Note: the PDK is modified. The flow below ran on IHP SG13G2 with a modified .lib file, in which the cells' delays, pin capacitances and power were randomly rescaled. The results are therefore not those of the original IHP SG13G2. The other PDK files (.lef, .gds, wire RC) are unchanged.

===== config.mk =====
export PLATFORM = ihp-sg13g2
export DESIGN_NAME = frame_read_scheduler
export DESIGN_NICKNAME = d
export VERILOG_FILES = /design/src/rtl/frame_read_scheduler.sv
export SDC_FILE = /design/constraint.sdc
export NUM_CORES = 1
export LEC_CHECK = 0
export ABC_CLOCK_PERIOD_IN_PS = 3300
export BUFFER_PORTS_ARGS = -buffer_cell sg13g2_buf_2
export CAP_MARGIN = 20
export CORE_ASPECT_RATIO = 1.1
export CORE_UTILIZATION = 51
export DETAILED_ROUTE_END_ITERATION = 6
export HOLD_SLACK_MARGIN = 0.08
export LIB_FILES = /design/modified/sg13g2_stdcell_typ_1p20V_25C.lib
export PLACE_DENSITY_LB_ADDON = 0.05
export SYNTH_ARGS = -nofsm -noshare
export SYNTH_HDL_FRONTEND = slang
export SYNTH_SLANG_ARGS = --single-unit

===== constraint.sdc =====
create_clock -name clk -period 3.3 [get_ports clk]
set_clock_uncertainty 0.15 [all_clocks]
set_input_delay 0.33 -clock clk [delete_from_list [all_inputs] [get_ports clk]]
set_output_delay 0.33 -clock clk [all_outputs]
set_load 0.05 [all_outputs]

===== src/rtl/frame_read_scheduler.sv =====
// Vsync-triggered frame reader: issues fixed-length Avalon-MM burst reads into the video stream FIFO.
// Optional macro LINE_STRIDE_EN adds a line_stride input (bytes between line starts).
module frame_read_scheduler #(
  parameter int H_PIXELS   = 960,
  parameter int V_LINES    = 540,
  parameter int BURST_LEN  = 16,
  parameter int FIFO_DEPTH = 512,
  parameter int ADDR_W     = 32
) (
  input  logic              clk,
  input  logic              reset,
  input  logic              vs_toggle,
  input  logic              dma_start,
  input  logic              dma_cont_en,
  input  logic [ADDR_W-1:0] frame_ptr,
`ifdef LINE_STRIDE_EN
  input  logic [ADDR_W-1:0] line_stride,
`endif
  output logic [ADDR_W-1:0] avm_address,
  output logic              avm_read,
  output logic [7:0]        avm_burstcount,
  input  logic              avm_waitrequest,
  input  logic [31:0]       avm_readdata,
  input  logic              avm_readdatavalid,
  input  logic [9:0]        fifo_wrusedw,
  output logic              fifo_wr_en,
  output logic [23:0]       fifo_wr_data,
  output logic              fifo_flush,
  output logic              dma_busy,
  output logic              dma_done,
  output logic              overrun,
  input  logic              overrun_clr
);

  localparam int BURSTS_PER_LINE = H_PIXELS / BURST_LEN;
  localparam int LINE_W = $clog2(V_LINES + 1);
  localparam int BIL_W  = $clog2(BURSTS_PER_LINE + 1);
  localparam int BEAT_W = $clog2(BURST_LEN + 1);
  localparam logic [LINE_W-1:0] LAST_LINE   = LINE_W'(V_LINES - 1);
  localparam logic [BIL_W-1:0]  LAST_BIL    = BIL_W'(BURSTS_PER_LINE - 1);
  localparam logic [BEAT_W-1:0] LAST_BEAT   = BEAT_W'(BURST_LEN - 1);
  localparam logic [ADDR_W-1:0] BURST_BYTES = ADDR_W'(BURST_LEN * 4);

  typedef enum logic [1:0] {IDLE, ISSUE, DATA} state_t;

  state_t              state_reg, state_next;
  logic                armed_reg, armed_next;
  logic                restart_pending_reg, restart_pending_next;
  logic [ADDR_W-1:0]   line_base_reg, line_base_next;
  logic [ADDR_W-1:0]   burst_off_reg, burst_off_next;
  logic [LINE_W-1:0]   line_reg, line_next;
  logic [BIL_W-1:0]    bil_reg, bil_next;
  logic [BEAT_W-1:0]   beat_reg, beat_next;
  logic                avm_read_reg, avm_read_next;
  logic [ADDR_W-1:0]   avm_address_reg, avm_address_next;
  logic                fifo_wr_en_reg, fifo_wr_en_next;
  logic [23:0]         fifo_wr_data_reg, fifo_wr_data_next;
  logic                fifo_flush_reg, fifo_flush_next;
  logic                dma_done_reg, dma_done_next;
  logic                overrun_reg, overrun_next;

  logic [2:0]          vs_pipe_reg;
  logic                vs_evt;
  logic                space_ok;
  logic                start_frame;
  logic                overrun_set;
  logic                abort_burst;
  logic                last_burst;
  logic [ADDR_W-1:0]   stride_cur;
  logic                unused_bits;

  assign unused_bits = ^avm_readdata[31:24];

  // Two synchronizer flops plus one delayed copy for edge detection.
  assign vs_evt = vs_pipe_reg[1] ^ vs_pipe_reg[2];

  // Free space test: FIFO_DEPTH - used >= BURST_LEN, done without going negative.
  assign space_ok = ({22'd0, fifo_wrusedw} + 32'(BURST_LEN)) <= 32'(FIFO_DEPTH);

`ifdef LINE_STRIDE_EN
  logic [ADDR_W-1:0] stride_reg;
  always_ff @(posedge clk) begin
    if (reset) begin
      stride_reg <= '0;
    end else if (start_frame) begin
      stride_reg <= line_stride;
    end
  end
  assign stride_cur = stride_reg;
`else
  assign stride_cur = ADDR_W'(H_PIXELS * 4);
`endif

  always_comb begin
    state_next           = state_reg;
    restart_pending_next = restart_pending_reg;
    line_base_next       = line_base_reg;
    burst_off_next       = burst_off_reg;
    line_next            = line_reg;
    bil_next             = bil_reg;
    beat_next            = beat_reg;
    avm_read_next        = avm_read_reg;
    avm_address_next     = avm_address_reg;
    fifo_wr_en_next      = 1'b0;
    fifo_wr_data_next    = fifo_wr_data_reg;
    fifo_flush_next      = 1'b0;
    dma_done_next        = 1'b0;
    start_frame          = 1'b0;
    overrun_set          = 1'b0;
    abort_burst          = restart_pending_reg | vs_evt;
    last_burst           = (line_reg == LAST_LINE) && (bil_reg == LAST_BIL);

    case (state_reg)
      IDLE: begin
        if (vs_evt && (armed_reg || dma_cont_en)) begin
          start_frame = 1'b1;
        end
      end

      ISSUE: begin
        overrun_set = vs_evt;
        if (avm_read_reg) begin
          if (!avm_waitrequest) begin
            avm_read_next = 1'b0;
            beat_next     = '0;
            state_next    = DATA;
            // Accepted in the same cycle as the vsync: drain this burst, then restart.
            if (vs_evt) begin
              restart_pending_next = 1'b1;
            end
          end else if (vs_evt) begin
            start_frame = 1'b1;
          end
        end else if (vs_evt) begin
          start_frame = 1'b1;
        end else if (space_ok) begin
          avm_read_next    = 1'b1;
          avm_address_next = line_base_reg + burst_off_reg;
        end
      end

      DATA: begin
        overrun_set = vs_evt;
        if (vs_evt) begin
          restart_pending_next = 1'b1;
        end
        if (avm_readdatavalid) begin
          fifo_wr_en_next = !abort_burst;
          if (!abort_burst) begin
            fifo_wr_data_next = avm_readdata[23:0];
          end
          beat_next = beat_reg + 1'b1;
          if (beat_reg == LAST_BEAT) begin
            if (abort_burst) begin
              start_frame = 1'b1;
            end else begin
              if (bil_reg == LAST_BIL) begin
                bil_next       = '0;
                burst_off_next = '0;
                line_next      = line_reg + 1'b1;
                line_base_next = line_base_reg + stride_cur;
              end else begin
                bil_next       = bil_reg + 1'b1;
                burst_off_next = burst_off_reg + BURST_BYTES;
              end
              if (last_burst) begin
                dma_done_next = 1'b1;
                state_next    = IDLE;
              end else begin
                state_next = ISSUE;
              end
            end
          end
        end
      end

      default: state_next = IDLE;
    endcase

    // Frame (re)start: shared by the idle trigger and both overrun restart paths.
    if (start_frame) begin
      state_next           = ISSUE;
      restart_pending_next = 1'b0;
      line_base_next       = frame_ptr;
      burst_off_next       = '0;
      line_next            = '0;
      bil_next             = '0;
      beat_next            = '0;
      avm_read_next        = 1'b0;
      fifo_flush_next      = 1'b1;
    end

    armed_next = start_frame ? (dma_start | dma_cont_en)
                             : (armed_reg | dma_start | dma_cont_en);

    if (overrun_set) begin
      overrun_next = 1'b1;
    end else if (overrun_clr) begin
      overrun_next = 1'b0;
    end else begin
      overrun_next = overrun_reg;
    end
  end

  always_ff @(posedge clk) begin
    if (reset) begin
      vs_pipe_reg         <= '0;
      state_reg           <= IDLE;
      armed_reg           <= 1'b0;
      restart_pending_reg <= 1'b0;
      line_base_reg       <= '0;
      burst_off_reg       <= '0;
      line_reg            <= '0;
      bil_reg             <= '0;
      beat_reg            <= '0;
      avm_read_reg        <= 1'b0;
      avm_address_reg     <= '0;
      fifo_wr_en_reg      <= 1'b0;
      fifo_wr_data_reg    <= '0;
      fifo_flush_reg      <= 1'b0;
      dma_done_reg        <= 1'b0;
      overrun_reg         <= 1'b0;
    end else begin
      vs_pipe_reg         <= {vs_pipe_reg[1:0], vs_toggle};
      state_reg           <= state_next;
      armed_reg           <= armed_next;
      restart_pending_reg <= restart_pending_next;
      line_base_reg       <= line_base_next;
      burst_off_reg       <= burst_off_next;
      line_reg            <= line_next;
      bil_reg             <= bil_next;
      beat_reg            <= beat_next;
      avm_read_reg        <= avm_read_next;
      avm_address_reg     <= avm_address_next;
      fifo_wr_en_reg      <= fifo_wr_en_next;
      fifo_wr_data_reg    <= fifo_wr_data_next;
      fifo_flush_reg      <= fifo_flush_next;
      dma_done_reg        <= dma_done_next;
      overrun_reg         <= overrun_next;
    end
  end

  assign avm_address    = avm_address_reg;
  assign avm_read       = avm_read_reg;
  assign avm_burstcount = 8'(BURST_LEN);
  assign fifo_wr_en     = fifo_wr_en_reg;
  assign fifo_wr_data   = fifo_wr_data_reg;
  assign fifo_flush     = fifo_flush_reg;
  assign dma_busy       = (state_reg != IDLE);
  assign dma_done       = dma_done_reg;
  assign overrun        = overrun_reg;

endmodule


===== ihp-sg13g2_excerpts/config.mk =====
# From ihp-sg13g2/config.mk (excerpt)
# A value set with ?= is a default, which the design's own settings replace.
export DONT_USE_CELLS += \
sg13g2_lgcp_1 \
sg13g2_sighold \
sg13g2_slgcp_1 \
sg13g2_dfrbp_2
export IO_PLACER_V ?= Metal2
export IO_PLACER_H ?= Metal3
export MIN_ROUTING_LAYER    ?= Metal2
export MAX_ROUTING_LAYER    ?= Metal5

===== ihp-sg13g2_excerpts/tech.lef =====
# From ihp-sg13g2/lef/sg13g2_tech.lef (excerpt)
LAYER Metal2
  TYPE ROUTING ;
  DIRECTION VERTICAL ;
  PITCH 0.48 ;
  WIDTH 0.20 ;
END Metal2
LAYER Metal3
  TYPE ROUTING ;
  DIRECTION HORIZONTAL ;
  PITCH 0.42 ;
  WIDTH 0.20 ;
END Metal3
LAYER Metal4
  TYPE ROUTING ;
  DIRECTION VERTICAL ;
  PITCH 0.48 ;
  WIDTH 0.20 ;
END Metal4
LAYER Metal5
  TYPE ROUTING ;
  DIRECTION HORIZONTAL ;
  PITCH 0.42 ;
  WIDTH 0.20 ;
END Metal5
# From ihp-sg13g2/lef/sg13g2_stdcell.lef (excerpt)
SITE CoreSite
  CLASS CORE ;
  SIZE 0.48 BY 3.78 ;
END CoreSite

===== ihp-sg13g2_excerpts/setRC.tcl =====
# From ihp-sg13g2/setRC.tcl (excerpt)
# kohm/um and pF/um, for estimates until the routed wires are extracted.
set_layer_rc -layer Metal2 -resistance 2.53519E-03 -capacitance 1.69121E-04
set_layer_rc -layer Metal3 -resistance 1.54329E-03 -capacitance 1.82832E-04
set_layer_rc -layer Metal4 -resistance 6.31424E-04 -capacitance 1.66454E-04
set_layer_rc -layer Metal5 -resistance 6.84051E-04 -capacitance 8.57431E-05
set_wire_rc -signal -resistance 2.07259E-03 -capacitance 1.73072E-04
set_wire_rc -clock -resistance 2.48603E-03 -capacitance 1.44812E-04

===== ihp-sg13g2_excerpts/modified/cells.lib =====
/* modified .lib: these are not the original PDK's values */
/* Excerpt of the modified library that the flow read. Cells: for some kinds of gate, the type with
   the most total area after synthesis of run 1. It also covers part of the worst setup path after
   synthesis of run 1. Some of that path's arcs have their delay table, with only the index points
   near the path's slews and loads. Where several tables fit an arc's edges, the slowest sets its
   delay; tables that set no delay on this path are left out. Further tables are examples, with
   their first few index points only. Everything else is left out. */
/* /design/modified/sg13g2_stdcell_typ_1p20V_25C.lib (modified) */
library (sg13g2_stdcell_typ_1p20V_25C) {
  delay_model : table_lookup;
  capacitive_load_unit (1,pf);
  leakage_power_unit : "1pW";
  time_unit : "1ns";
  voltage_unit : "1V";
  nom_voltage : 1.2;
  power_lut_template (POWER_7x7ds1) {
    variable_1 : input_transition_time;
    variable_2 : total_output_net_capacitance;
  }
  lu_table_template (TIMING_DELAY_7x7ds1) {
    variable_1 : input_net_transition;
    variable_2 : total_output_net_capacitance;
  }
  power_lut_template (passive_POWER_7x1ds1) {
    variable_1 : input_transition_time;
  }
  cell (sg13g2_a21oi_1) {
    area : 9.072;
    cell_leakage_power : 99.595;
    pin (Y) {
      direction : "output";
      function : "!((A1*A2)+B1)";
      max_capacitance : 0.3;
      timing () {
        related_pin : "A1";
        timing_sense : negative_unate;
        timing_type : combinational;
        cell_rise (TIMING_DELAY_7x7ds1) {
          index_1 ("0.0186, 0.0966");
          index_2 ("0.001, 0.0234, 0.039");
          values ( \
            "0.0384664, 0.146536, 0.220364", \
            "0.0595712, 0.173153, 0.247328" \
          );
        }
      }
      internal_power () {
        related_pin : "B1";
        rise_power (POWER_7x7ds1) {
          index_1 ("0.0186, 0.0966, 0.174");
          index_2 ("0.001, 0.0234");
          values ( \
            "0.00222683, 0.00267113", \
            "0.0021678, 0.00242401", \
            "0.00232072, 0.002348" \
          );
        }
      }
    }
    pin (A1) {
      direction : "input";
      capacitance : 0.00259197;
      rise_capacitance : 0.00256789;
      fall_capacitance : 0.00261605;
    }
    pin (A2) {
      direction : "input";
      capacitance : 0.00262256;
      rise_capacitance : 0.00266241;
      fall_capacitance : 0.00258272;
    }
    pin (B1) {
      direction : "input";
      capacitance : 0.00247533;
      rise_capacitance : 0.00253597;
      fall_capacitance : 0.0024147;
    }
  }
  cell (sg13g2_and2_1) {
    area : 9.072;
    cell_leakage_power : 136.234;
    pin (X) {
      direction : "output";
      function : "(A*B)";
      max_capacitance : 0.3;
    }
    pin (A) {
      direction : "input";
      capacitance : 0.00211032;
      rise_capacitance : 0.00211183;
      fall_capacitance : 0.00210881;
    }
    pin (B) {
      direction : "input";
      capacitance : 0.00210498;
      rise_capacitance : 0.00214928;
      fall_capacitance : 0.00206067;
    }
  }
  cell (sg13g2_and4_1) {
    area : 14.5152;
    pin (X) {
      direction : "output";
      function : "(A*B*C*D)";
      max_capacitance : 0.3;
      timing () {
        related_pin : "D";
        timing_sense : positive_unate;
        timing_type : combinational;
        cell_rise (TIMING_DELAY_7x7ds1) {
          index_1 ("0.0186, 0.0966");
          index_2 ("0.001, 0.0234");
          values ( \
            "0.142462, 0.226965", \
            "0.170971, 0.255865" \
          );
        }
      }
    }
    pin (A) {
      direction : "input";
      capacitance : 0.00196691;
      rise_capacitance : 0.00195581;
      fall_capacitance : 0.00197801;
    }
    pin (B) {
      direction : "input";
      capacitance : 0.00207151;
      rise_capacitance : 0.00210012;
      fall_capacitance : 0.00204289;
    }
    pin (C) {
      direction : "input";
      capacitance : 0.00206769;
      rise_capacitance : 0.00210403;
      fall_capacitance : 0.00203135;
    }
    pin (D) {
      direction : "input";
      capacitance : 0.00207429;
      rise_capacitance : 0.00211847;
      fall_capacitance : 0.00203011;
    }
  }
  cell (sg13g2_buf_1) {
    area : 7.2576;
    cell_leakage_power : 144.515;
    pin (X) {
      direction : "output";
      function : "A";
      max_capacitance : 0.3;
    }
    pin (A) {
      direction : "input";
      capacitance : 0.00199178;
      rise_capacitance : 0.0020176;
      fall_capacitance : 0.00196596;
    }
  }
  cell (sg13g2_buf_8) {
    area : 23.5872;
    pin (X) {
      direction : "output";
      function : "A";
      max_capacitance : 2.4;
      timing () {
        related_pin : "A";
        timing_sense : positive_unate;
        timing_type : combinational;
        cell_rise (TIMING_DELAY_7x7ds1) {
          index_1 ("0.0186, 0.0966, 0.174");
          index_2 ("0.001, 0.1872");
          values ( \
            "0.0508421, 0.117127", \
            "0.0852474, 0.152602", \
            "0.107631, 0.176773" \
          );
        }
      }
    }
    pin (A) {
      direction : "input";
      capacitance : 0.00753789;
      rise_capacitance : 0.00766379;
      fall_capacitance : 0.00741199;
    }
  }
  cell (sg13g2_dfrbpq_1) {
    area : 48.9888;
    cell_leakage_power : 439.044;
    pin (Q) {
      direction : "output";
      function : "IQ";
      max_capacitance : 0.3;
      timing () {
        related_pin : "CLK";
        timing_sense : non_unate;
        timing_type : rising_edge;
        cell_rise (TIMING_DELAY_7x7ds1) {
          index_1 ("0.0186, 0.0966, 0.174");
          index_2 ("0.001, 0.0234, 0.039");
          values ( \
            "0.0984766, 0.13958, 0.166869", \
            "0.122146, 0.163612, 0.190974", \
            "0.138318, 0.179707, 0.207063" \
          );
        }
      }
    }
    pin (CLK) {
      direction : "input";
      capacitance : 0.00221574;
      rise_capacitance : 0.00237548;
      fall_capacitance : 0.00202938;
      internal_power () {
        rise_power (passive_POWER_7x1ds1) {
          index_1 ("0.0186, 0.0966, 0.174");
          values ( \
            "0.0140294, 0.0135388, 0.0135724" \
          );
        }
      }
    }
    pin (D) {
      direction : "input";
      capacitance : 0.0011357;
      rise_capacitance : 0.00112762;
      fall_capacitance : 0.00114378;
    }
    pin (RESET_B) {
      direction : "input";
      capacitance : 0.00406933;
      rise_capacitance : 0.00407727;
      fall_capacitance : 0.0040627;
    }
    ff (IQ,IQN) {
      clear : "RESET_B'";
      clocked_on : "CLK";
      next_state : "D";
    }
  }
  cell (sg13g2_inv_1) {
    area : 5.4432;
    cell_leakage_power : 48.5125;
    pin (Y) {
      direction : "output";
      function : "!(A)";
      max_capacitance : 0.3;
      timing () {
        related_pin : "A";
        timing_sense : negative_unate;
        timing_type : combinational;
        cell_rise (TIMING_DELAY_7x7ds1) {
          index_1 ("0.0186, 0.0966, 0.174");
          index_2 ("0.001, 0.0234");
          values ( \
            "0.0168631, 0.0696155", \
            "0.0326634, 0.104451", \
            "0.0405566, 0.132045" \
          );
        }
      }
    }
    pin (A) {
      direction : "input";
      capacitance : 0.00326889;
      rise_capacitance : 0.00332789;
      fall_capacitance : 0.00320991;
    }
  }
  cell (sg13g2_mux2_1) {
    area : 18.144;
    cell_leakage_power : 315.314;
    pin (X) {
      direction : "output";
      function : "(!S*A0)+(S*A1)";
      max_capacitance : 0.3;
      timing () {
        related_pin : "A0";
        timing_sense : positive_unate;
        timing_type : combinational;
        cell_rise (TIMING_DELAY_7x7ds1) {
          index_1 ("0.0186, 0.0966, 0.174");
          index_2 ("0.001, 0.0234");
          values ( \
            "0.0489904, 0.092782", \
            "0.0710123, 0.11501", \
            "0.0859981, 0.13055" \
          );
        }
      }
    }
    pin (A0) {
      direction : "input";
      capacitance : 0.00241908;
      rise_capacitance : 0.00245602;
      fall_capacitance : 0.00238213;
    }
    pin (A1) {
      direction : "input";
      capacitance : 0.00250961;
      rise_capacitance : 0.0025464;
      fall_capacitance : 0.00247282;
    }
    pin (S) {
      direction : "input";
      capacitance : 0.00439377;
      rise_capacitance : 0.00443403;
      fall_capacitance : 0.00435351;
    }
  }
  cell (sg13g2_nand2_1) {
    area : 7.2576;
    cell_leakage_power : 118.619;
    pin (Y) {
      direction : "output";
      function : "!(A*B)";
      max_capacitance : 0.3;
      internal_power () {
        related_pin : "B";
        rise_power (POWER_7x7ds1) {
          index_1 ("0.0186, 0.0966, 0.174");
          index_2 ("0.001, 0.0234, 0.039");
          values ( \
            "0.00187979, 0.00202197, 0.00199818", \
            "0.00173278, 0.00189078, 0.00189579", \
            "0.00184489, 0.00183136, 0.00186712" \
          );
        }
      }
    }
    pin (A) {
      direction : "input";
      capacitance : 0.00328996;
      rise_capacitance : 0.00333751;
      fall_capacitance : 0.00324241;
    }
    pin (B) {
      direction : "input";
      capacitance : 0.00339506;
      rise_capacitance : 0.00352947;
      fall_capacitance : 0.00326063;
    }
  }
  cell (sg13g2_nand3_1) {
    area : 9.072;
    pin (Y) {
      direction : "output";
      function : "!(A*B*C)";
      max_capacitance : 0.3;
      timing () {
        related_pin : "C";
        timing_sense : negative_unate;
        timing_type : combinational;
        cell_fall (TIMING_DELAY_7x7ds1) {
          index_1 ("0.0966, 0.174, 0.3294");
          index_2 ("0.001, 0.0234");
          values ( \
            "0.0804061, 0.21705", \
            "0.0968923, 0.242678", \
            "0.119552, 0.286566" \
          );
        }
      }
    }
    pin (A) {
      direction : "input";
      capacitance : 0.00328294;
      rise_capacitance : 0.00332394;
      fall_capacitance : 0.00324193;
    }
    pin (B) {
      direction : "input";
      capacitance : 0.00343082;
      rise_capacitance : 0.003551;
      fall_capacitance : 0.00331064;
    }
    pin (C) {
      direction : "input";
      capacitance : 0.00339625;
      rise_capacitance : 0.00353428;
      fall_capacitance : 0.00325822;
    }
  }
  cell (sg13g2_nor2_1) {
    area : 7.2576;
    cell_leakage_power : 79.6066;
    pin (Y) {
      direction : "output";
      function : "!(A+B)";
      max_capacitance : 0.3;
    }
    pin (A) {
      direction : "input";
      capacitance : 0.00243254;
      rise_capacitance : 0.00240974;
      fall_capacitance : 0.00245534;
    }
    pin (B) {
      direction : "input";
      capacitance : 0.00233525;
      rise_capacitance : 0.00239422;
      fall_capacitance : 0.00227627;
    }
  }
  cell (sg13g2_nor3_2) {
    area : 16.3296;
    pin (Y) {
      direction : "output";
      function : "!(A+B+C)";
      max_capacitance : 0.6;
      timing () {
        related_pin : "C";
        timing_sense : negative_unate;
        timing_type : combinational;
        cell_rise (TIMING_DELAY_7x7ds1) {
          index_1 ("0.0186, 0.0966, 0.174");
          index_2 ("0.001, 0.0468, 0.078");
          values ( \
            "0.0310196, 0.169862, 0.261809", \
            "0.0465834, 0.189502, 0.281929", \
            "0.05614, 0.21001, 0.302398" \
          );
        }
      }
    }
    pin (A) {
      direction : "input";
      capacitance : 0.00460775;
      rise_capacitance : 0.00455513;
      fall_capacitance : 0.00466038;
    }
    pin (B) {
      direction : "input";
      capacitance : 0.00460144;
      rise_capacitance : 0.00460012;
      fall_capacitance : 0.00460275;
    }
    pin (C) {
      direction : "input";
      capacitance : 0.00445748;
      rise_capacitance : 0.00459452;
      fall_capacitance : 0.00432043;
    }
  }
  cell (sg13g2_o21ai_1) {
    area : 9.072;
    cell_leakage_power : 145.636;
    pin (Y) {
      direction : "output";
      function : "!((A1+A2)*B1)";
      max_capacitance : 0.3;
      timing () {
        related_pin : "A1";
        timing_sense : negative_unate;
        timing_type : combinational;
        cell_rise (TIMING_DELAY_7x7ds1) {
          index_1 ("0.0186, 0.0966");
          index_2 ("0.001, 0.0234, 0.039");
          values ( \
            "0.0367628, 0.122995, 0.182041", \
            "0.0524416, 0.140818, 0.20002" \
          );
        }
      }
    }
    pin (A1) {
      direction : "input";
      capacitance : 0.00357384;
      rise_capacitance : 0.00367203;
      fall_capacitance : 0.00347566;
    }
    pin (A2) {
      direction : "input";
      capacitance : 0.00354104;
      rise_capacitance : 0.00373919;
      fall_capacitance : 0.00334288;
    }
    pin (B1) {
      direction : "input";
      capacitance : 0.00340221;
      rise_capacitance : 0.0034976;
      fall_capacitance : 0.00330682;
    }
  }
  cell (sg13g2_or2_1) {
    area : 9.072;
    cell_leakage_power : 104.554;
    pin (X) {
      direction : "output";
      function : "(A+B)";
      max_capacitance : 0.3;
      timing () {
        related_pin : "A";
        timing_sense : positive_unate;
        timing_type : combinational;
        cell_rise (TIMING_DELAY_7x7ds1) {
          index_1 ("0.0186, 0.0966");
          index_2 ("0.001, 0.0234");
          values ( \
            "0.038893, 0.0844153", \
            "0.064536, 0.110419" \
          );
        }
      }
    }
    pin (A) {
      direction : "input";
      capacitance : 0.00259219;
      rise_capacitance : 0.00258227;
      fall_capacitance : 0.0026021;
    }
    pin (B) {
      direction : "input";
      capacitance : 0.00241198;
      rise_capacitance : 0.00246641;
      fall_capacitance : 0.00235753;
    }
  }
  cell (sg13g2_tiehi) {
    area : 7.2576;
    cell_leakage_power : 87.6798;
    pin (L_HI) {
      direction : "output";
      function : "1";
    }
  }
  cell (sg13g2_xnor2_1) {
    area : 14.5152;
    cell_leakage_power : 171.395;
    pin (Y) {
      direction : "output";
      function : "!(A^B)";
      max_capacitance : 0.3;
    }
    pin (A) {
      direction : "input";
      capacitance : 0.00652128;
      rise_capacitance : 0.00655978;
      fall_capacitance : 0.00648278;
    }
    pin (B) {
      direction : "input";
      capacitance : 0.00590244;
      rise_capacitance : 0.00592715;
      fall_capacitance : 0.00587773;
    }
  }
  cell (sg13g2_xor2_1) {
    area : 14.5152;
    pin (X) {
      direction : "output";
      function : "(A^B)";
      max_capacitance : 0.3;
      timing () {
        related_pin : "B";
        timing_sense : positive_unate;
        timing_type : combinational;
        when : "!A";
        cell_fall (TIMING_DELAY_7x7ds1) {
          index_1 ("0.0966, 0.174, 0.3294");
          index_2 ("0.001, 0.0234");
          values ( \
            "0.0897424, 0.139627", \
            "0.106746, 0.157886", \
            "0.130854, 0.18449" \
          );
        }
      }
    }
    pin (A) {
      direction : "input";
      capacitance : 0.00666451;
      rise_capacitance : 0.00674383;
      fall_capacitance : 0.00658518;
    }
    pin (B) {
      direction : "input";
      capacitance : 0.00595731;
      rise_capacitance : 0.00605145;
      fall_capacitance : 0.00586316;
    }
  }
}

# results with the modified .lib
# Yosys cells after proc, flatten, opt, wreduce, memory -nomap -nowiden
# Cells that the tools add are included.
# classes
n_addsub	7
order_cmp	1
eq_ne	17
muxes	42
n_bitwise	12
reduce_logical	25
# op_table
cell	n
two-way mux 32 bit	7
adder 32 x 12 -> 32 bit, second input constant	1
adder 32 bit	1
adder 32 x 7 -> 32 bit, second input constant	1
two-way mux 1 bit	22
two-way mux 5 bit	3
inequality test 3 bit, second input constant	5
inequality test 2 bit, second input constant	7
nonzero test 2 bit	7
AND reduction 4 bit	3
AND reduction 6 bit	2
adder 10 x 5 -> 11 bit, second input constant	1
<= comparator 11 x 10 -> 1 bit, second input constant	1
adder 10 x 1 -> 10 bit, second input constant	1
== test 10 bit, second input constant	1
two-way mux 2 bit	5
one-hot mux 5 bit (2 select lines)	1
AND reduction 5 bit	2
NOT 1 bit	7
adder 6 x 1 -> 6 bit, second input constant	1
== test 6 bit, second input constant	1
two-way mux 6 bit	1
one-hot mux 2 bit (3 select lines)	1
AND reduction 3 bit	2
15 further kinds	20
# totals
register_bits	153
inputBits	82
output_inout_bits	70

# Depth between registers and ports, before layout
# Gate-level depths: netlist of run 1.
# depth
ltp_word	8
depth_mapped	15

# Worst setup path after synthesis of run 1
# No wires, ideal clock.
# synth_timing
path_kind	register to register
startpoint	register burst_off_reg[10]
endpoint	register burst_off_reg[31]
setup_ps	73
arrival_ps	1678
required_time_ps	3077
slack_ps	1399
path_stages_with_launch	16
n_path_buf	3
period_less_slack_ps	1901
cell_sequence	dfrbpq_1 > buf_16 > nand4_1 > nor3_2 > nand3_1 > nor3_2 > and3_2 > and2_2 > and2_2 > and2_2 > buf_8 > and4_1 > buf_8 > nand4_1 > xor2_1 > nor2_2
# synth_between
elab_chain_len	2
# synth_lines
element	line_no	source
start, declared	50	logic [ADDR_W-1:0] burst_off_reg, burst_off_next;
start signal, assigned	229	burst_off_reg <= burst_off_next;
adder 32 x 7 -> 32 bit	164	burst_off_next = burst_off_reg + BURST_BYTES;
two-way mux 32 bit	157	if (bil_reg == LAST_BIL) begin
# No other way between the ends.
# A chain may end at the register's enable or synchronous reset.

# Worst setup path after layout of run 1
# layout_timing
startpoint	input port avm_readdatavalid
endpoint	register line_base_reg[27]
# layout_between
elab_chain_len	4
elab_cells_between_ends	9
# layout_lines
element	line_no	source
start, declared	24	input logic avm_readdatavalid,
two-way mux 1 bit	147	if (avm_readdatavalid) begin
one-hot mux 1 bit (3 select lines)	113	case (state_reg)
inequality test 2 bit (no source line) / nonzero test 2 bit (equally long branches)	n/a	
AND reduction 5 bit (no source line)	n/a	
end signal, assigned	228	line_base_reg <= line_base_next;
end, declared	49	logic [ADDR_W-1:0] line_base_reg, line_base_next;
# Several ways; a longest one is shown, not always the timed one.

# Use of the excerpt's cells after synthesis of run 1
# synth_cell_usage
cell_type	n	area_um2
dfrbpq_1	147	7201.4
nand2_1	165	1197.5
a21oi_1	120	1088.6
nor2_1	143	1037.8
xnor2_1	53	769.3
buf_1	103	747.5
o21ai_1	56	508.0
xor2_1	25	362.9
nand3_1	33	299.4
and2_1	21	190.5
buf_8	6	141.5
or2_1	14	127.0
inv_1	23	125.2
and4_1	3	43.5
nor3_2	2	32.7
mux2_1	1	18.1
tiehi	1	7.3
other types (18)	160	1771.6
total	1076	15670.0

# Worst setup path after synthesis of run 1, arc by arc
# No wires, ideal clock.
# synth_launch
path_kind	register to register
launch_clk_at_ns	0.0000
# synth_path_arcs
cell_type	pins	edge_in_out	input_slew_ns	fanout	load_cap_pF	arc_delay_ns
dfrbpq_1	CLK->Q	rise->rise	0.0000	1	0.0153	0.1189
buf_16	A->X	rise->rise	0.0453	9	0.0338	0.0686
nand4_1	D->Y	rise->fall	0.0215	2	0.0066	0.1244
nor3_2	C->Y	fall->rise	0.1063	6	0.0178	0.1008
nand3_1	C->Y	rise->fall	0.1041	2	0.0071	0.1192
nor3_2	B->Y	fall->rise	0.0842	5	0.0148	0.0991
and3_2	C->X	rise->rise	0.0883	3	0.0086	0.1699
and2_2	B->X	rise->rise	0.0458	3	0.0086	0.1132
and2_2	B->X	rise->rise	0.0377	3	0.0086	0.1096
and2_2	B->X	rise->rise	0.0377	1	0.0077	0.1081
buf_8	A->X	rise->rise	0.0360	4	0.0106	0.0620
and4_1	D->X	rise->rise	0.0180	1	0.0077	0.1674
buf_8	A->X	rise->rise	0.0580	5	0.0162	0.0736
nand4_1	D->Y	rise->fall	0.0214	1	0.0059	0.1189
xor2_1	B->X	fall->fall	0.1000	1	0.0044	0.0980
nor2_2	B->Y	fall->rise	0.0480	1	0.0011	0.0263
# synth_capture
arrival_ns	1.6780
required_time_ns	3.0773
slack_ns	1.3993

# results with the modified .lib
==> results.cfg, run 1 <==
[worst_setup_path]
path_max_fanout = 7
critical-path-max-stage-delay_ps = 340
reg2reg_from = state_reg[1]$_SDFFE_PP0P_
end_kind = flop
reg2reg_depth = 11
critPathKind = input pin to flop
cp.arrival_ps = 2300
worst-endpoint-required_ps = 3400
cp-start-kind = input pin
critPathTopFamily = buffers and inverters
cp.depth = 12
r2r_setup_slack_ps = 1180
regToRegEndpoint = line_base_reg[27]$_SDFFE_PP0P_
path_cells = dlygate4sd3_1 -> buf_2 -> and2_1 -> nand2_1 -> nor2_1 -> buf_1 -> and2_1 -> buf_1 -> nor2_1 -> o21ai_1 -> a21oi_1 -> dlygate4sd3_1
cp_num_buf_inv = 5
crit_slowest_cell = dlygate4sd3_1

[synthesis]
synth_area_sq_um = 15700
synth_cells = 1076
synth-warning-count = 1
yosysUniqueCellTypes = 35
yosysSeqAreaShare_pct = 46.0
synth-seq-cells = 147
postSynthAreaPerCell_sq_um = 14.6

[placement]
dpl.hpwl_um = 23600
gp_congestion = 0.538
portBuffers = 135
placedCellCount = 1309

[power]
p_leak_nw = 945
power.density_nw_per_um2 = 245
p_sw_w = 0.000662
sequentialPowerShare_pct = 58.6
p_comb_share_pct = 3.1
internal_power_w = 0.00461
pwr-share-clk_pct = 38.4
ir_worst_vdd_uv = 2790
p_sw_share_pct = 12.6

[outcome]
status = complete, but fails checks
violations = max-fanout violations

[cells_and_area]
drive_above_1_share_pct = 13.5
final_cells = 1524
areaGrowthSynthToFinish_pct = 37.4
nFillCells = 1409
final_nets = 1595
diodes = 0

[floorplan]
core_sq_um = 30200
dieHeight_um = 219
start_util_pct = 51.9
nWellTaps = 0
fp.dieArea_sq_um = 44200
die_w_um = 202
row_count = 48
ios = 152

[cts]
cts.sinks = 147
cts-root-buf = buf_8
cts_tree = built
cts_htree_levels = 5
clk_pin_slew_worst_paths_ps = 20
cts_resized = 0
numCtsBuffers = 49
clk_path_buf_depth = 3
postCtsSetupBuffers = 0
clk_latency_ps = 320

[grt]
grt_overflow = 0
grt_pass1_vias = 8282
grt_max_degree = 17
track_usage_pct = 10.2
antenna_found_initial = 0
grt_pass1_wl_um = 53600

[timing]
drv_fanout = 1
rsz0062_at_grt = no
period_needed_ps = 2200
setup_tns_ps = 0
worst_pin_slew_ps = 313
slew_violations = 0
hold_slack_ps = 74.4
fmax_ghz = 0.454
finalCritPeriodShare_pct = 66.8
slew_headroom_pct = 87.5
finalSetupViolations = 0
hold_viol = 0

[drt]
via_per_inst = 5.42
final_antenna_net_count = 0
wl_per_cell_um = 22.1
drc = 0
routed_wl_um = 33700
first_pass_iters = 4
dr.first_iter.drc_count = 484
num_vias = 8264

[hold_path]
hold_path_end = dma_done$_SDFF_PP0_
worstHoldStart = beat_reg[4]$_SDFFE_PP0P_
hold_path.class = flop to flop
min_delay_path_depth = 2

[job]
drv_cap = 0
[power by group through the flow]
stage | Clock (W) | Combinational [W] | Sequential, W
after floorplan | 0 | 0.0000656 | 0.00311
after global placement | 0 | 0.000108 | 0.00311
after detailed placement | 0 | 0.000108 | 0.00311
after CTS | 0.00204 | 0.000157 | 0.00309
after global routing | 0.00212 | 0.000179 | 0.00309
final | 0.00202 | 0.000163 | 0.00309
[per-stage QoR]
step	area, sq um	util, %	power [W]	worst slack (ps)
2_1_floorplan	16800	-	0.00317	1400
3_3_place_gp	17400	57.6	0.00322	1200
3_5_place_dp	17400	57.6	0.00322	1170
4_1_cts	21500	71.2	0.00529	1120
5_1_grt	21500	71.2	0.00539	1000
6_report	21500	71.2	0.00527	1100
[kinds of logic (layout without fill, tap and decap cells)]
kind of cell | count (synthesis) | after routing | share of synthesized area (%)
XOR/XNOR | 78 | 78 | 7.23
flip-flops | 147 | 147 | 46.0
AO/OA/AOI/OAI | 225 | 225 | 14.0
buffers and inverters | 147 | 442 | 7.82
multiplexers | 1 | 1 | 0.116
AND/OR/NAND/NOR | 476 | 476 | 24.8
other | 2 | 155 | 0.0926
[worst max path at each step]
stage / end / start / slack (ps)
after floorplan: burst_off_reg[31]$_SDFFE_PP0P_ / burst_off_reg[10]$_SDFFE_PP0P_ / 1400
after global placement: line_base_reg[11]$_SDFFE_PP0P_ / avm_readdatavalid / 1200
after detailed placement: burst_off_reg[9]$_SDFFE_PP0P_ / avm_readdatavalid / 1170
after CTS: line_base_reg[27]$_SDFFE_PP0P_ / avm_readdatavalid / 1120
after global routing: line_base_reg[5]$_SDFFE_PP0P_ / avm_readdatavalid / 1000
final: line_base_reg[27]$_SDFFE_PP0P_ / avm_readdatavalid / 1100
[layer usage]
| metal | vias up | track usage, % | wire (um) |
|---|---|---|---|
| Metal1 | 4411 | - | - |
| Metal2 | 3684 | 27.7 | 19100 |
| Metal3 | 169 | 14.7 | 13700 |
| Metal4 | 0 | 0.0203 | 959 |
| Metal5 | - | 0 | 0 |
[cell usage after synthesis]
cell        n  area share [%]
tiehi       1           0.046
tielo       1           0.046
a22oi_1    27             1.9
or2_1      14            0.81
nor2_1    143             6.6
nand3b_1    3            0.24
nor2_2      1           0.069
buf_4       7            0.65
mux2_1      1            0.12
or3_1       3            0.24
nor2b_1    11            0.64
nand4_1    18             1.3
buf_16      1            0.29
a21o_1     11            0.89
a21oi_1   120             6.9
xnor2_1    53             4.9
nor3_2      2            0.21
inv_1      23            0.80
and3_2      2            0.16
and3_1      4            0.32
o21ai_1    56             3.2
and4_1      3            0.28
xor2_1     25             2.3
nor4_1      9            0.63
nor3_1     30             1.7
buf_2       7            0.41
nand2b_1   11            0.64
and2_1     21             1.2
nand2_1   165             7.6
and2_2      3            0.21
a221oi_1   11             1.0
buf_8       6            0.90
dfrbpq_1  147              46
nand3_1    33             1.9
buf_1     103             4.8
[final cells by class]
type / instances / area, sq um / area share (%)
clock buffers: 62 / 1620 / 7.53
inverters: 23 / 125 / 0.581
multi-input cells: 780 / 7230 / 33.6
flip-flops and latches: 147 / 7200 / 33.4
tie cells: 155 / 1120 / 5.23
repair buffers: 357 / 4230 / 19.6
[worst reg2reg max path, delay by kind of cell (launching register included)]
| family | cells | stage delay (ps) |
|---|---|---|
| and+or+nand+nor | 6 | 960 |
| DFF | 1 | 110 |
| AOI/OAI and AO/OA | 2 | 120 |
| buffers and inverters | 3 | 710 |
[repair_timing]
item	in CTS	in global routing
setup endpoints to repair	0	0
hold endpoints to repair	110	0
hold buffers	153	0
[cell usage in the layout (no fill, tap or decap), types with 3 or more instances in the layout]
cell	count
a21o_1	11
a21oi_1	120
a221oi_1	11
a22oi_1	27
and2_1	21
and2_2	3
and3_1	4
and4_1	3
buf_1	68
buf_16	16
buf_2	149
buf_8	33
dfrbpq_1	147
dlygate4sd3_1	153
inv_1	23
nand2_1	165
nand2b_1	11
nand3_1	33
nand3b_1	3
nand4_1	18
nor2_1	143
nor2b_1	11
nor3_1	30
nor4_1	9
o21ai_1	56
or2_1	14
or3_1	3
tiehi	148
tielo	7
xnor2_1	53
xor2_1	25
No activity file was read; power rests on OpenSTA's default activity.
==> run 2, diff against run 1 <==
--- a/config.mk
+++ b/config.mk
@@ -5,7 +5,7 @@
 export SDC_FILE = /design/constraint.sdc
 export NUM_CORES = 1
 export LEC_CHECK = 0
-export ABC_CLOCK_PERIOD_IN_PS = 3300
+export ABC_CLOCK_PERIOD_IN_PS = 1950
 export BUFFER_PORTS_ARGS = -buffer_cell sg13g2_buf_2
 export CAP_MARGIN = 20
 export CORE_ASPECT_RATIO = 1.1
==> constraint.sdc (replaced) <==
create_clock -name clk -period 1.95 [get_ports clk]
set_clock_uncertainty 0.15 [all_clocks]
set_input_delay 0.195 -clock clk [delete_from_list [all_inputs] [get_ports clk]]
set_output_delay 0.195 -clock clk [all_outputs]
set_load 0.05 [all_outputs]
# results with the modified .lib
==> run 2 against run 1 <==
  * The flow still finishes with violations (max-fanout violations)
  * Setup slack lost 980 ps
  * Flip-flop and latch count is the same
  * Global-route usage is essentially flat
  * Worst hold slack is essentially flat
  * Register-to-register slack lost 1100 ps
  * Critical path depth is the same
==> results.cfg, run 2 (synthesized netlist as in run 1, its figures left out) <==
[floorplan]
core_sq_um = 30200
nWellTaps = 0
dieHeight_um = 219
die_w_um = 202
fp.dieArea_sq_um = 44200
ios = 152
start_util_pct = 51.9
row_count = 48

[cells_and_area]
final_util_pct = 71.9
final_area_sq_um = 21700
drive_above_1_share_pct = 13.8
areaGrowthSynthToFinish_pct = 38.6
final_nets = 1612
final_common_cell = nand2_1
most-common-layout-cells = nand2_1, dlygate4sd3_1, buf_2, tiehi, dfrbpq_1
diodes = 0

[outcome]
violations = max-fanout violations
status = complete, but fails checks

[cts]
clk_pin_slew_worst_paths_ps = 20
cts_tree = built
clk_latency_ps = 320
cts_htree_levels = 5
postCtsSetupBuffers = 0
clk_path_buf_depth = 3
numCtsBuffers = 49
cts-root-buf = buf_8
cts.sinks = 147

[worst_setup_path]
regToRegEndpoint = burst_off_reg[31]$_SDFFE_PP0P_
reg2reg_depth = 12
cp.arrival_ps = 1920
path_cells = nand4_1 -> nor3_2 -> nand3_1 -> nor3_2 -> and3_2 -> and2_2 -> and2_2 -> and2_2 -> and4_1 -> nand4_1 -> xor2_1 -> nor2_2
cp-start-kind = flop
crit_slowest_cell = and4_1
r2r_setup_slack_ps = 120
worst-endpoint-required_ps = 2040
end_kind = flop
crit_top_cell = and2_2
critPathKind = flop to flop
critPathTopFamily = simple AND/OR/NAND/NOR gates
path_max_fanout = 8
critical-path-max-stage-delay_ps = 190
cp_num_buf_inv = 0
reg2reg_from = burst_off_reg[11]$_SDFFE_PP0P_

[drt]
drc = 0
wl_per_cell_um = 21.8
final_antenna_net_count = 0
routed_wl_um = 33600
num_vias = 8237
first_pass_iters = 4
dr.first_iter.drc_count = 409
via_per_inst = 5.35

[placement]
gp_congestion = 0.537
dpl.hpwl_um = 24100
placed_area_sq_um = 17600
portBuffers = 135

[timing]
slew_headroom_pct = 86.1
worst_pin_slew_ps = 349
fmax_ghz = 0.547
slew_violations = 0
drv_fanout = 1
setup_tns_ps = 0
rsz0062_at_grt = no
hold_viol = 0
finalCritPeriodShare_pct = 93.8
period_needed_ps = 1830
finalSetupViolations = 0

[power]
ir_worst_vdd_uv = 6600
power.density_nw_per_um2 = 410
p_leak_nw = 927

[grt]
grt_overflow = 0
grt_pass1_vias = 8404
grt_max_degree = 17
antenna_found_initial = 0
grt_pass1_wl_um = 53400
track_usage_pct = 10.2

[hold_path]
hold_path_end = dma_done$_SDFF_PP0_
hold_path.class = flop to flop
min_delay_path_depth = 2
worstHoldStart = beat_reg[4]$_SDFFE_PP0P_

[job]
drv_cap = 0
==> run 2: cell count changes in the layout (fill, tap and decap cells not counted) <==
cell           before  now
buf_1              68   80
and2_1             21   19
and2_2              3    5
buf_8              33   35
dlygate4sd3_1     153  155
buf_2             149  150
nor2b_1            11   10
nor2b_2             0    1
nor3_1             30   29
nor3_2              2    3
==> run 2: stage by stage <==
| stage | setup slack [ps] | total power (W) | instances | hold slack (ps) |
|---|---|---|---|---|
| finish | 120 | 0.00891 | 1541 | 74.8 |
| global route | 3.03 | 0.00912 | 1541 | 89.9 |
| CTS | 1.15 | 0.00894 | 1541 | 81.5 |
| detailed placement | 122 | 0.00545 | 1324 | 4.46 |
| global placement | 138 | 0.00545 | 1324 | 4.20 |
| floorplan | 49.3 | 0.00537 | 1229 | 2.89 |
==> run 2: final cells by class <==
| class | count | area, sq um |
|---|---|---|
| Tie cell | 155 | 1120 |
| Clock buffer | 62 | 1620 |
| Fill cell | 1418 | 8500 |
| Multi-Input combinational cell | 780 | 7240 |
| Inverter | 23 | 125 |
| Timing Repair Buffer | 374 | 4400 |
| Sequential cell | 147 | 7200 |
==> run 2: where the power goes <==
part | total [W] | internal, W | switching (W)
logic | 0.000281 | 0.000144 | 0.000136
clock network | 0.00341 | 0.00245 | 0.000957
registers | 0.00523 | 0.00522 | 0.0000104
total | 0.00891 | 0.00781 | 0.00110
==> run 2: per-layer routing <==
layer   wire (um)  share of wire [%]  GRT usage, %  up-vias
Metal1          -                  -             -     4452
Metal2      18700                 56          26.7     3633
Metal3      14000                 42          15.4      150
Metal4        814                2.4         0.223        2
Metal5          2             0.0060             0        -
==> run 2: worst max-delay path by stage <==
stage	slack, ps	end	from	cells past startpoint
2_1_floorplan	50	burst_off_reg[31]$_SDFFE_PP0P_	burst_off_reg[10]$_SDFFE_PP0P_	15
3_3_place_gp	140	burst_off_reg[31]$_SDFFE_PP0P_	burst_off_reg[11]$_SDFFE_PP0P_	12
3_5_place_dp	120	burst_off_reg[31]$_SDFFE_PP0P_	burst_off_reg[11]$_SDFFE_PP0P_	12
4_1_cts	1	line_base_reg[11]$_SDFFE_PP0P_	state_reg[1]$_SDFFE_PP0P_	12
5_1_grt	3	avm_address[29]$_SDFFE_PP0P_	burst_off_reg[6]$_SDFFE_PP0P_	13
6_report	120	burst_off_reg[31]$_SDFFE_PP0P_	burst_off_reg[11]$_SDFFE_PP0P_	12
==> run 2: worst reg2reg max path, stage by stage, from the launching register on <==
cell      delay, ps
dfrbpq_1        160
nand4_1         140
nor3_2           90
nand3_1         130
nor3_2           80
and3_2          170
and2_2          120
and2_2          120
and2_2          120
and4_1          190
nand4_1         150
xor2_1          110
nor2_2           30
==> run 2: what timing repair did <==
action	4_1_cts	5_1_grt
endpoints found under the hold margin	109	0
endpoints found under the setup margin	0	5
resized for setup	0	4
hold buffers	155	0
==> run 3, diff against run 2 <==
--- a/config.mk
+++ b/config.mk
@@ -8,7 +8,7 @@
 export ABC_CLOCK_PERIOD_IN_PS = 1950
 export BUFFER_PORTS_ARGS = -buffer_cell sg13g2_buf_2
 export CAP_MARGIN = 20
-export CORE_ASPECT_RATIO = 1.1
+export CORE_ASPECT_RATIO = 0.9
 export CORE_UTILIZATION = 51
 export DETAILED_ROUTE_END_ITERATION = 6
 export HOLD_SLACK_MARGIN = 0.08
# results with the modified .lib
==> run 3 against run 2 <==
  * The flow still finishes with violations (max-fanout violations)
  * Via count rose by 2.6%
  * Critical path depth fell by 1
  * Clock power barely moved
  * Die area barely moved
  * Maximum frequency fell by 0.93%
  * Critical path type is now input pin to flop
  * Highest routed layer unchanged
==> results.cfg, run 3 (synthesized netlist as in run 1, its figures left out) <==
[outcome]
status = complete, but fails checks
violations = max-fanout violations

[power]
p_sw_w = 0.00112
sequentialPowerShare_pct = 58.6
pwr-share-clk_pct = 38.3
internal_power_w = 0.00781
p_leak_nw = 892
p_comb_share_pct = 3.2
p_sw_share_pct = 12.5
ir_worst_vdd_uv = 11100
total_power_w = 0.00893
power.density_nw_per_um2 = 410

[floorplan]
dieHeight_um = 201
start_util_pct = 52.3
nWellTaps = 0
ios = 152
fp.dieArea_sq_um = 44200
core_sq_um = 30000
row_count = 43
die_w_um = 220

[drt]
dr_wl_metal4_um = 944
final_antenna_net_count = 0
routed_wl_um = 35400
dr.first_iter.drc_count = 395
num_vias = 8455
wl_per_cell_um = 22.9
wl_metal2_um = 19400
first_pass_iters = 5
drc = 0
wl_metal3_um = 15000
top_layer = Metal5
via_per_inst = 5.47

[cts]
cts-root-buf = buf_8
clk_latency_ps = 320
cts.sinks = 147
cts_htree_levels = 5
numCtsBuffers = 49
clk_path_buf_depth = 3
cts_tree = built
clk_pin_slew_worst_paths_ps = 20

[timing]
finalCritPeriodShare_pct = 94.7
finalSetupViolations = 0
drv_fanout = 1
setup_tns_ps = 0
hold_viol = 0
slew_violations = 0
fmax_ghz = 0.541
slew_headroom_pct = 86.5
worst_pin_slew_ps = 339
period_needed_ps = 1850

[cells_and_area]
most-common-layout-cells = nand2_1, dlygate4sd3_1, buf_2, tiehi, dfrbpq_1
diodes = 0
areaGrowthSynthToFinish_pct = 39.0
final_area_sq_um = 21800
final_cells = 1547
nFillCells = 1406
drive_above_1_share_pct = 14.0
final_util_pct = 72.7
final_common_cell = nand2_1
final_nets = 1618

[placement]
dpl.hpwl_um = 24500
placedCellCount = 1323
gp_congestion = 0.574
portBuffers = 135
placed_area_sq_um = 17500

[worst_setup_path]
reg2reg_depth = 12
path_cells = dlygate4sd3_1 -> buf_2 -> nor4_1 -> dlygate4sd3_1 -> nor2_1 -> nor2b_2 -> buf_2 -> buf_1 -> nand2_1 -> a21oi_1 -> dlygate4sd3_1
cp-start-kind = input pin
cp.arrival_ps = 1930
critPathKind = input pin to flop
path_max_fanout = 8
r2r_setup_slack_ps = 130
crit_top_cell = dlygate4sd3_1
worst-endpoint-required_ps = 2040
cp-endpoint = avm_address[4]$_SDFFE_PP0P_
crit_slowest_cell = dlygate4sd3_1
critPathTopFamily = buffers and inverters
cp_num_buf_inv = 6
end_kind = flop
cp.depth = 11
startpoint = fifo_wrusedw[1]
regToRegEndpoint = burst_off_reg[31]$_SDFFE_PP0P_
reg2reg_from = burst_off_reg[6]$_SDFFE_PP0P_
critical-path-max-stage-delay_ps = 370

[grt]
grt_pass1_vias = 8583
antenna_found_initial = 0
grt_pass1_wl_um = 55500
track_usage_pct = 10.7
grt_max_degree = 17
grt_overflow = 0

[hold_path]
hold_path.class = flop to flop
min_delay_path_depth = 2

[job]
drv_cap = 0
==> run 3: through the flow <==
stage	setup slack [ps]	hold slack, ps
floorplan	49.3	2.89
global placement	123	10.3
detailed placement	88.4	9.74
CTS	24.8	81.1
global route	-5.98	90.5
finish	103	78.2
==> run 3: routing by layer <==
layer | track usage [%] | vias to the layer above
Metal5 | 0 | -
Metal4 | 0.132 | 5
Metal3 | 16.4 | 166
Metal2 | 27.6 | 3831
Metal1 | - | 4453
==> run 3: what timing repair did <==
action,CTS,global route
setup buffers,0,2
resized for setup,0,3
hold buffers,160,0
setup endpoints to repair,0,9
endpoints found under the hold margin,113,0
==> run 3: worst min-delay path: cells and delay by family, from the launching register on <==
family	cells	cell delay [ps]
flops	1	120
xor+xnor	1	60
simple gates	1	20
==> run 3: cell type report <==
cell class / count / area, sq um / area share (%)
clock buffer: 62 / 1620 / 7.44
inverter: 23 / 125 / 0.575
multi-input combinational: 780 / 7240 / 33.2
sequential: 147 / 7200 / 33.1
tie: 155 / 1120 / 5.16
timing repair buffer: 380 / 4480 / 20.5
==> run 3: worst min-delay path by stage <==
stage	from	endpoint	slack, ps
after floorplan	vs_pipe_reg[0]$_SDFF_PP0_	vs_pipe_reg[1]$_SDFF_PP0_	3
after detailed placement	vs_pipe_reg[0]$_SDFF_PP0_	vs_pipe_reg[1]$_SDFF_PP0_	10
after CTS	line_base_reg[30]$_SDFFE_PP0P_	line_base_reg[30]$_SDFFE_PP0P_	80
after global placement	vs_pipe_reg[0]$_SDFF_PP0_	vs_pipe_reg[1]$_SDFF_PP0_	10
final	line_reg[3]$_SDFFE_PP0P_	line_reg[3]$_SDFFE_PP0P_	80
after global routing	line_reg[7]$_SDFFE_PP0P_	line_reg[7]$_SDFFE_PP0P_	90
==> run 3: power by group through the flow <==
stage	registers [W]	logic [W]	clock network [W]
after CTS	0.00523	0.000271	0.00344
after detailed placement	0.00526	0.000185	0
after global routing	0.00523	0.000308	0.00359
after global placement	0.00526	0.000184	0
final	0.00523	0.000283	0.00342
after floorplan	0.00526	0.000111	0
